<file path="config.mk">
export PLATFORM = asap7
export DESIGN_NAME = ex_mem_skid_stage
export DESIGN_NICKNAME = d
export VERILOG_FILES = /design/src/rtl/pipe_pkg.sv /design/src/rtl/sat_counter.sv /design/src/rtl/ex_mem_skid_stage.sv
export SDC_FILE = /design/constraint.sdc
export NUM_CORES = 1
export LEC_CHECK = 0
export ABC_AREA = 1
export BUFFER_PORTS_ARGS = -buffer_cell BUFx2_ASAP7_75t_R
export CORE_MARGIN = 1
export CORE_UTILIZATION = 40
export CORNER = BC
export CTS_BUF_LIST = BUFx16f_ASAP7_75t_R
export CTS_CLUSTER_DIAMETER = 25
export DETAILED_ROUTE_END_ITERATION = 12
export PLACE_DENSITY = 0.58
export SETUP_SLACK_MARGIN = 15.0
export SLEW_MARGIN = 20
export SYNTH_ARGS = -nofsm -noshare
export SYNTH_HDL_FRONTEND = slang
export SYNTH_SLANG_ARGS = --single-unit
export TNS_END_PERCENT = 20
</file>
<file path="constraint.sdc">
# times in ps, capacitances in fF
create_clock -name clk -period 315 [get_ports clk]
set_clock_uncertainty 20 [all_clocks]
set_input_delay 31.5 -clock clk [delete_from_list [all_inputs] [get_ports clk]]
set_output_delay 31.5 -clock clk [all_outputs]
set_load 2 [all_outputs]
</file>
<file path="src/rtl/pipe_pkg.sv">
// Shared pipeline definitions: occupancy encoding and control-bit layout.
package pipe_pkg;

  // How many of the two stage slots currently hold a live instruction.
  typedef enum logic [1:0] {
    EMPTY = 2'd0,
    ONE   = 2'd1,
    TWO   = 2'd2
  } occ_e;

  // Bit positions inside the control vector carried down the pipe.
  localparam int CTRL_DM_WE    = 0;
  localparam int CTRL_RF_D_SEL = 1;
  localparam int CTRL_NEXT_PC  = 2;

  // Write-enable bits that must never leave the stage on a bubble.
  localparam logic [3:0] DEFAULT_WE_MASK = 4'(1 << CTRL_DM_WE);

endpackage

</file>
<file path="src/rtl/sat_counter.sv">
// Up-counter that sticks at all-ones instead of wrapping.
module sat_counter #(
  parameter int W = 16
) (
  input  logic         clk,
  input  logic         rst,
  input  logic         inc,
  output logic [W-1:0] count
);

  // Count increment requests; hold once every bit is set.
  always_ff @(posedge clk) begin
    if (rst) begin
      count <= '0;
    end else if (inc && (count != '1)) begin
      count <= count + W'(1);
    end
  end

endmodule

</file>
<file path="src/rtl/ex_mem_skid_stage.sv">
// EX->MEM pipeline register with a two-entry skid buffer, flush and a
// saturating stall counter.
//
// Handshake: a transfer happens on an input (or output) side exactly on a
// rising edge where the corresponding valid and ready are both high; valid
// and payload, once raised, are held until that transfer. in_ready depends
// only on registers and rst, never on out_ready.
module ex_mem_skid_stage
  import pipe_pkg::*;
#(
  parameter int                DATA_W      = 32,
  parameter int                ADDR_W      = 16,
  parameter int                CTRL_W      = 4,
  parameter logic [CTRL_W-1:0] WE_MASK     = CTRL_W'(DEFAULT_WE_MASK),
  parameter int                STALL_CNT_W = 16
) (
  input  logic                   clk,
  input  logic                   rst,
  input  logic                   in_valid,
  output logic                   in_ready,
  input  logic [CTRL_W-1:0]      in_ctrl,
  input  logic [DATA_W-1:0]      in_alu_res,
  input  logic [DATA_W-1:0]      in_store_data,
  input  logic [ADDR_W-1:0]      in_dm_addr,
  input  logic                   flush,
  output logic                   out_valid,
  input  logic                   out_ready,
  output logic [CTRL_W-1:0]      out_ctrl,
  output logic [DATA_W-1:0]      out_alu_res,
  output logic [DATA_W-1:0]      out_store_data,
  output logic [ADDR_W-1:0]      out_dm_addr,
  output logic [STALL_CNT_W-1:0] stall_cnt
);

  typedef struct packed {
    logic [CTRL_W-1:0] ctrl;
    logic [DATA_W-1:0] alu_res;
    logic [DATA_W-1:0] store_data;
    logic [ADDR_W-1:0] dm_addr;
  } payload_t;

  // Occupancy state; kept as a named signal so checkers can bind to it.
  occ_e     state;
  payload_t main_q;
  payload_t skid_q;
  payload_t in_pl;
  logic     main_valid;
  logic     skid_valid;
  logic     accept;
  logic     drain;

  assign in_pl      = '{ctrl: in_ctrl, alu_res: in_alu_res,
                        store_data: in_store_data, dm_addr: in_dm_addr};
  assign main_valid = (state != EMPTY);
  assign skid_valid = (state == TWO);
  assign in_ready   = !skid_valid && !rst;
  assign out_valid  = main_valid;
  assign accept     = in_valid && in_ready;
  assign drain      = out_valid && out_ready;

  // Occupancy FSM and slot payloads; flush only clears occupancy, the
  // payload registers keep whatever they last held.
  always_ff @(posedge clk) begin
    if (rst) begin
      state  <= EMPTY;
      main_q <= '0;
      skid_q <= '0;
    end else if (flush) begin
      state <= EMPTY;
    end else begin
      case (state)
        EMPTY: begin
          if (accept) begin
            main_q <= in_pl;
            state  <= ONE;
          end
        end
        ONE: begin
          if (accept && drain) begin
            main_q <= in_pl;
          end else if (accept) begin
            skid_q <= in_pl;
            state  <= TWO;
          end else if (drain) begin
            state <= EMPTY;
          end
        end
        TWO: begin
          // in_ready is low here, so only a drain can move things.
          if (drain) begin
            main_q <= skid_q;
            state  <= ONE;
          end
        end
        default: state <= EMPTY;
      endcase
    end
  end

  // Write enables are suppressed on a bubble so stale control cannot fire.
  assign out_ctrl       = main_q.ctrl & ~(WE_MASK & {CTRL_W{!out_valid}});
  assign out_alu_res    = main_q.alu_res;
  assign out_store_data = main_q.store_data;
  assign out_dm_addr    = main_q.dm_addr;

  sat_counter #(
    .W (STALL_CNT_W)
  ) u_stall_cnt (
    .clk   (clk),
    .rst   (rst),
    .inc   (out_valid && !out_ready),
    .count (stall_cnt)
  );

endmodule

</file>
Yosys cells after proc, flatten, opt, wreduce, memory -nomap -nowiden
Index checks and enable logic that the tools add are counted.

operators by class
  $add $sub $neg = 1
  eq/ne operators = 8
  muxes and demuxes = 10
  bitwise operators = 4
  reductions and logical operators = 17

operators by type and width
  kind                                                                      count
  84-bit two-way mux                                                        3
  84-bit one-hot mux with 3 select lines                                    1
  16-bit by 1-bit adder with 16-bit output (second input constant)          1
  16-bit inequality test (second input constant)                            1
  2-bit two-way mux                                                         5
  4-bit AND reduction                                                       2
  1-bit logical AND                                                         6
  2-bit inequality test (second input constant)                             3
  2-bit one-hot mux with 3 select lines                                     1
  5-bit AND reduction                                                       1
  4-bit bitwise AND                                                         1
  1-bit zero test                                                           4
  1-bit NOT with 4-bit output                                               1
  3-bit inequality test (second input constant)                             1
  3-bit nonzero test                                                        1
  2-bit by 1-bit == test with 1-bit output (second input constant)          1
  2-bit == test (second input constant)                                     1
  2-bit zero test                                                           1
  2-bit by 1-bit inequality test with 1-bit output (second input constant)  1
  1-bit NOT                                                                 2
  2-bit nonzero test                                                        1
  2-bit OR reduction                                                        1

storage, ports and cells
  register bits = 186
  input port bits = 89
  word-level logic and storage cells = 50

Depth between registers and ports, before layout
Gate-level depths: netlist (run 1).

  depth after elaboration = 7
  gate-level depth with buffers = 9

By module
Synthesis (run 1) repeated with hierarchy kept, for this count alone.

second synthesis, totals
  cells, all modules = 1279
  area, all modules = 158.251 µm²

modules (own cells, without submodules)
  module             times used  cells each  area an instance (µm²)
  ex_mem_skid_stage  1           1139        142.199
  sat_counter        1           140         16.053

Worst setup path after synthesis (run 1)
Ideal clock, no wire load.

  path type = register -> register
  start = reg state[1]
  end = reg main_q[80] (netlist bit)
  library setup time = 13.9 ps
  data arrival time = 199.2 ps
  required time = 281.1 ps
  setup slack = 81.9 ps
  cell stages (with the launch flop) = 10
  buffers on the path = 2
  path through = DFFHQNx1 INVx1 NAND2x2 AND3x1 AOI21x1 INVx2 BUFx3 BUFx4f NAND3x1 AOI21x1

on the way
  word-level cells in the longest chain between the ends = 7

ends and longest elaborated chain
  element                          RTL line                                          text
  start, declared                  ex_mem_skid_stage.sv:43                           occ_e state;
  start signal, assigned           ex_mem_skid_stage.sv:65                           state <= EMPTY;
  start signal, assigned           ex_mem_skid_stage.sv:69                           state <= EMPTY;
  start signal, assigned           ex_mem_skid_stage.sv:75                           state <= ONE;
  2-bit == test                    ex_mem_skid_stage.sv:55, ex_mem_skid_stage.sv:71
  1-bit zero test                  ex_mem_skid_stage.sv:56                           assign in_ready = !skid_valid && !rst;
  1-bit logical AND                ex_mem_skid_stage.sv:56
  1-bit logical AND                ex_mem_skid_stage.sv:58                           assign accept = in_valid && in_ready;
  1-bit logical AND                ex_mem_skid_stage.sv:79                           if (accept && drain) begin
  2-bit inequality test (no line)  --
  5-bit AND reduction (no line)    --
  end signal, assigned             ex_mem_skid_stage.sv:74                           main_q <= in_pl;
  end signal, assigned             ex_mem_skid_stage.sv:80                           main_q <= in_pl;
  end signal, assigned             ex_mem_skid_stage.sv:91                           main_q <= skid_q;
  end, declared                    ex_mem_skid_stage.sv:44                           payload_t main_q;

Several ways; a longest one is shown, not always the timed one.
A chain may end at the register's enable or synchronous reset.

Final worst setup path (run 1)
  start = reg state[1]
  end = reg skid_q[33] (netlist bit)

on the way
  word-level cells in the longest chain between the ends = 7

ends and longest elaborated chain
  element                            RTL line                 text
  2-bit == test                      ex_mem_skid_stage.sv:55  assign skid_valid = (state == TWO);
  1-bit zero test                    ex_mem_skid_stage.sv:56
  1-bit logical AND                  ex_mem_skid_stage.sv:56
  1-bit logical AND                  ex_mem_skid_stage.sv:58
  1-bit logical AND                  ex_mem_skid_stage.sv:79
  1-bit NOT (no line)                --
  4-bit AND reduction (no line) (*)  --
  end signal, assigned               ex_mem_skid_stage.sv:82  skid_q <= in_pl;
  end, declared                      ex_mem_skid_stage.sv:45  payload_t skid_q;

Every way passes the cells marked *; elsewhere a longest branch is shown, timed or not.

==> impl_metrics.csv, run 1 <==
group,metric,value,unit
status,outcome,"finished, final reports clean",
pwr,leakage,114,nW
floorplan,rows,72,
worst_hold_path,min_path_cells,4,
setup_path,cp_cell_sequence,"BUFx3 -> NAND2x1 -> AO21x1 -> NOR2x2 -> BUFx24 -> AND2x2 -> OA21x2",
place,dp_cells,1445,
timing,setup_viol,0,
pwr,peakVddDrop,5.97,mV
routing,drtPass1Iterations,4,
pwr,powerDensity,11900,nW/um2
layout,seq_area,54.3,um2
place,hpwl,2050,um
floorplan,ios,191,
grt,first_global_vias,10300,
routing,ant_nets,0,
timing,slew_viol_final,0,
timing,final.setup.tns,0,ps
timing,hold_viol,0,
pwr,comb_power_share,13.0,%
routing,wl_m2,1420,um
timing,worst_pin_slew,215,ps
synthesis,synth_seq_cells,186,
layout,drive_gt1_share,40.0,%
clock_tree,clock_path_buffers,2,
setup_path,cp-start-kind,"flop",
routing,dr_wl_m3,1460,um
grt,grt_max_degree,95,
timing,rsz0062_at_grt,"false",
layout,antenna_cells,0,
floorplan,start_util,40.7,%
synthesis,yosysTopAreaCell,"DFFHQNx1",
clock_tree,clock_sinks,186,
clock_tree,htreeDepth,4,
grt,grtUsageTotal,8.36,%
synthesis,synth_fp_nets,1356,
routing,route.detailed.drc,0,
flow_run,maxCapViolations,0,
routing,wl_per_cell,1.95,um
setup_path,worst_path_largest_cell_delay,48,ps
place,place_congestion,0.540,
synthesis,ys_async_sr_fraction,0,%
layout,finalNonFillerCells,1636,
grt,grt.overflow.total,0,
layout,area_delta_synth_final,17.3,%
pwr,power_switching,0.559,mW
routing,drt-initial-drc-count,140,
setup_path,cp_slowest_cell,"DFFHQNx2",
timing,clock.fmax,3570,MHz
setup_path,ff2ff_setup_slack,35,ps
setup_path,worstReg2RegStart,"state[1]",
timing,relSlewSlack,32.7,%
pwr,p_int,1.61,mW
clock_tree,cts_tree,"done",
synthesis,seq_area_frac_synth,34.8,%
synthesis,synthCells,1267,
setup_path,end_kind,"flop",
setup_path,cp.required,339,ps
clock_tree,cts_root_buffer,"BUFx16f",
routing,m4_length,197,um
pwr,pwr-share-clk,44.2,%
worst_hold_path,hold_path.class,"input pin to flop",
timing,period_minus_slack,280,ps
grt,grt_pass1_wl,5140,um
place,place_area,164,um2
clock_tree,path_clk_slew,10,ps
worst_hold_path,hp-start,"in_store_data[9]",
setup_path,path_class,"flop to flop",
clock_tree,numCtsBuffers,17,
worst_hold_path,hold_end,"skid_q[25]",
layout,nFillCells,1981,
layout,multiInputGateArea,83.4,um2
place,portBuffers,190,
setup_path,worstReg2RegEnd,"skid_q[33]",
floorplan,dieArea,473,um2
synthesis,yosysWarnings,1,
timing,post-route-period-util,88.8,%
clock_tree,clk_latency,50,ps
layout,final_util,47.7,%
synthesis,yosysTopAreaCellShare,34.8,%
setup_path,rr_worst_depth,7,
pwr,power.share.sequential,42.8,%
synthesis,synth_cell_type_count,23,
layout,fin_area,183,um2
timing,hold_slack,5.81,ps
layout,fin_nets,1568,
setup_path,crit_fanout,44,
pwr,switching_share,25.7,%
routing,vias_per_cell,6.50,
floorplan,coreArea,383,um2
synthesis,synthFlopType,"DFFHQNx1",
floorplan,die_h,21.7,um
setup_path,crit_arrival,304,ps
synthesis,avgSynthCellArea,0.123,um2
routing,vias,10600,
routing,routed_wl,3200,um
synthesis,synth_area_leaders,"DFFHQNx1 35%, NOR2x1 11%, NAND3x1 9.2%, AOI21x1 7.9%, BUFx2 7.7%",
floorplan,die_w,21.7,um
synthesis,syn_area,156,um2
==> final cells by class <==
class	count	share of cell area [%]
Clock buffer	19	3.33
Clock inverter	13	0.486
Inverter	115	2.80
Multi-Input combinational cell	787	45.6
Sequential cell	186	29.7
Tap cell	144	2.30
Timing Repair Buffer	372	15.8
==> metal layers <==
layer | share of wire [%] | vias up | global-route usage [%]
M3 | 46 | 358 | 16.0
M2 | 45 | 5738 | 19.7
M6 | 0 | 0 | 0
M4 | 6.2 | 129 | 2.50
M7 | 0 | - | 0
M1 | - | 4416 | -
M5 | 3.7 | 0 | 2.79
==> how the worst max path moves through the flow <==
stage                     cells after the start     start               to  slack, ps
final                                         7  state[1]       skid_q[33]         35
after global routing                          7  state[1]       skid_q[30]         33
after CTS                                     5  state[1]         in_ready         26
after detailed placement                      8  state[1]       main_q[83]         56
after global placement                        7  state[1]  out_alu_res[26]         57
after floorplan                               9  state[1]       main_q[80]         82
==> kinds of logic after synthesis <==
family | synth area share [%]
and+or+nand+nor | 27.5
AOI/OAI and AO/OA | 25.2
buffers and inverters | 11.9
DFF | 34.8
xor gates and xnor gates | 0.617
==> cells in the mapped netlist (3+ instances only) <==
cell,instances
BUFx2,164
AOI21x1,105
AO21x1,86
DFFHQNx1,186
BUFx4f,6
XOR2x2,6
OAI21x1,92
AND2x2,93
NAND3x1,89
NAND2x1,27
INVx1,114
NOR2x1,190
AND3x1,3
BUFx3,9
NOR3x1,3
OA21x2,85
OR4x1,3
==> flip-flops by register name, summed over array words and instances, names as in the netlist <==
name	cells
main_q	4
state	2
skid_q	84
out_store_data	32
u_stall_cnt.count	16
out_dm_addr	16
out_alu_res	32
==> stage by stage <==
| stage | setup slack (ps) | power [mW] |
|---|---|---|
| CTS | 25.6 | 2.19 |
| global route | 32.6 | 2.23 |
| floorplan | 81.9 | 1.15 |
| global placement | 57.5 | 1.20 |
| detailed placement | 56.4 | 1.20 |
| finish | 35.3 | 2.17 |
==> layout by cell type (no fill, tap or decap) <==
master / count
BUFx2: 347
NOR2x1: 188
DFFHQNx1: 185
INVx1: 112
AOI21x1: 105
AND2x2: 92
OAI21x1: 92
NAND3x1: 89
AO21x1: 86
OA21x2: 85
NAND2x1: 27
BUFx16f: 19
BUFx6f: 12
BUFx3: 10
INVx2: 9
XOR2x2: 6
INVx3: 5
AND3x1: 3
NOR2x2: 3
OR4x1: 3
NOR3x1: 3
BUFx24: 2
NAND2x2: 1
AND2x4: 1
OA211x2: 1
OR3x1: 1
AND4x1: 1
INVx6: 1
INVx5: 1
BUFx8: 1
DFFHQNx2: 1
==> power by group through the flow <==
stage                     Combinational, mW  Clock (mW)  Sequential (mW)
after floorplan                       0.191           0            0.955
after global placement                0.243           0            0.956
after detailed placement              0.243           0            0.956
after CTS                             0.286       0.975            0.930
after global routing                  0.298        1.00            0.929
final                                 0.283       0.960            0.929
==> critical path, delay by kind of cell, from the launching register on <==
family / cells / cell delay, ps
compound gates: 2 / 37
buf+inv: 2 / 53
flops: 1 / 48
simple gates: 3 / 84
==> repair_timing <==
item                                    4_1_cts  5_1_grt
endpoints found under the setup margin        0        1
hold buffers                                158        0
hold endpoints to repair                    170        0
setup buffers                                 0        1
gates resized for setup                       0        4
Power figures use the tool's default switching activity.
==> run 2, diff against run 1 <==
Settings changed: SYNTH_HIERARCHICAL set to 1, SYNTH_MINIMUM_KEEP_SIZE set to 0.
==> run 2 against run 1 <==
  * Via count is 2.7% higher
  * Register-to-register slack better by 11 ps
  * Clock-buffer cell count stayed put
  * Non-clock buffer count is 83 higher
  * Highest routed layer unchanged
  * Global-route usage is 0.24 points higher
==> impl_metrics.csv, run 2 <==
group,metric,value,unit
clock_tree,numCtsBuffers,17,
clock_tree,cts_resized,0,
layout,nFillCells,2053,
setup_path,cp.required,334,ps
synthesis,synth_cell_type_count,24,
pwr,leakage,117,nW
clock_tree,clk_latency,52,ps
layout,largest_reg_flops,84,
timing,clock.fmax,3720,MHz
timing,worst_pin_slew,128,ps
synthesis,yosysWarnings,33,
synthesis,yosysTopAreaCell,"DFFHQNx1",
grt,first_global_vias,10700,
layout,top_register,"skid_q",
layout,mostFrequentLayoutCells,"417 x BUFx2, 195 x NOR2x1, 186 x DFFHQNx1",
timing,fin_ws,46.2,ps
pwr,powerDensity,11400,nW/um2
setup_path,path_class,"flop to flop",
synthesis,synth_commonest_cells,"196 x NOR2x1, 186 x DFFHQNx1, 180 x OAI21x1, 147 x BUFx2, 114 x NAND2x1",
routing,drtPass1Iterations,2,
synthesis,ys_async_sr_fraction,0,%
setup_path,crit_arrival,288,ps
clock_tree,clock_sinks,186,
routing,vias_per_cell,6.30,
layout,multiInputGateArea,85.4,um2
timing,period_minus_slack,269,ps
timing,hold_viol,0,
timing,final.setup.tns,0,ps
routing,ant_nets,0,
synthesis,synth_area_leaders,"DFFHQNx1 34%, OAI21x1 13%, NOR2x1 11%, NAND3x1 8.6%, AOI21x1 7.4%",
layout,seq_area,54.2,um2
routing,route.detailed.drc,0,
clock_tree,htreeDepth,4,
synthesis,yosysMostFrequentCell,"NOR2x1",
clock_tree,ctsHoldBuffers,208,
setup_path,crit_fanout,76,
worst_hold_path,hold_end,"skid_q[51]",
pwr,peakVddDrop,5.72,mV
layout,fin_nets,1664,
setup_path,end_kind,"flop",
clock_tree,path_clk_slew,10,ps
floorplan,rows,73,
place,place_congestion,0.544,
synthesis,synthFlopType,"DFFHQNx1",
clock_tree,cts_tree,"done",
floorplan,coreArea,391,um2
worst_hold_path,hold_path.class,"input pin to flop",
grt,grt_pass1_wl,5250,um
routing,drt-initial-drc-count,135,
floorplan,die_w,21.9,um
floorplan,start_util,40.5,%
clock_tree,clock_path_buffers,2,
synthesis,synth_fp_nets,1368,
synthesis,synthCells,1279,
place,portBuffers,190,
clock_tree,cts_root_buffer,"BUFx16f",
layout,drive_gt1_share,32.6,%
layout,area_delta_synth_final,20.9,%
timing,relSlewSlack,59.9,%
synthesis,avgSynthCellArea,0.124,um2
clock_tree,post-cts-setup-buffers,0,
worst_hold_path,hp-start,"in_alu_res[3]",
timing,setup_viol,0,
layout,antenna_cells,0,
floorplan,die_h,21.9,um
floorplan,dieArea,479,um2
place,hpwl,2230,um
routing,vias,10900,
setup_path,cp-start-kind,"flop",
place,dp_slack,56.8,ps
setup_path,worstReg2RegEnd,"skid_q[27]",
setup_path,worstReg2RegStart,"state[1]",
synthesis,syn_area,158,um2
setup_path,rr_worst_depth,7,
grt,grtUsageTotal,8.60,%
grt,grt_max_degree,77,
synthesis,synth_seq_cells,186,
worst_hold_path,min_path_cells,5,
synthesis,seq_area_frac_synth,34.3,%
routing,routed_wl,3260,um
timing,post-route-period-util,85.3,%
setup_path,ff2ff_setup_slack,46,ps
layout,mostFrequentLayoutCell,"BUFx2",
timing,slew_viol_final,0,
floorplan,ios,191,
grt,grt.overflow.total,0,
routing,wl_per_cell,1.88,um
flow_run,maxCapViolations,0,
status,outcome,"finished, final reports clean",
synthesis,yosysTopAreaCellShare,34.3,%
timing,rsz0062_at_grt,"false",
-- run 2: area by class of cell --
type,count,share of cell area [%]
Timing Repair Buffer,455,18.6
Inverter,117,2.72
Tap cell,146,2.23
Clock inverter,12,0.351
Sequential cell,186,28.4
Clock buffer,19,3.19
Multi-Input combinational cell,798,44.6
-- run 2: metal layers --
| layer | vias to the layer above | part of all wire, % | wire, um | GRT usage [%] |
|---|---|---|---|---|
| M1 | 4612 | - | - | - |
| M2 | 5800 | 42 | 1370 | 19.2 |
| M3 | 390 | 48 | 1570 | 16.7 |
| M4 | 122 | 6.0 | 195 | 3.41 |
| M5 | 0 | 3.7 | 120 | 2.89 |
| M6 | 0 | 0 | 0 | 0 |
| M7 | - | 0 | 0 | 0 |
-- run 2: cell families after synthesis --
logic type,after synthesis,synth area share [%]
buffers and inverters,295,11.9
AOI/OAI and AO/OA,374,25.9
xor gates and xnor gates,3,0.304
DFF,186,34.3
and+or+nand+nor,421,27.6
-- run 2: worst max path at each step --
stage          cells after the start      from  slack [ps]                    end
6_report                           7  state[1]          46             skid_q[27]
5_1_grt                            7  state[1]          30             skid_q[27]
4_1_cts                            7  state[0]          61     out_store_data[16]
3_5_place_dp                       7  state[1]          57  u_stall_cnt/count[10]
3_3_place_gp                       7  state[1]          56   u_stall_cnt/count[9]
2_1_floorplan                      8  state[1]         104   u_stall_cnt/count[4]
-- run 2: worst max-delay path, cell delays in order (launching register included) --
cell and delay, ps:
DFFHQNx1 57, AND2x2 32, OA21x2 22, NAND2x2 19
BUFx24 27, NOR2x1 17, BUFx2 18, NOR2x1 7
-- run 2: stage by stage --
| step | instances | util, % | hold slack [ps] | power (mW) | instance area, um2 |
|---|---|---|---|---|---|
| final | 1733 | 49.0 | 2.48 | 2.19 | 191 |
| after global routing | 1733 | 49.0 | 0.418 | 2.25 | 191 |
| after CTS | 1713 | 48.6 | 0.0165 | 2.20 | 190 |
| after detailed placement | 1474 | 43.0 | 22.2 | 1.22 | 168 |
| after global placement | 1474 | 43.0 | 22.2 | 1.22 | 168 |
| after floorplan | 1279 | - | 15.9 | 1.16 | 158 |
-- run 2: where the power goes --
| part | internal (mW) | switching [mW] |
|---|---|---|
| Clock | 0.563 | 0.379 |
| Combinational | 0.135 | 0.178 |
| Sequential | 0.923 | 0.00768 |
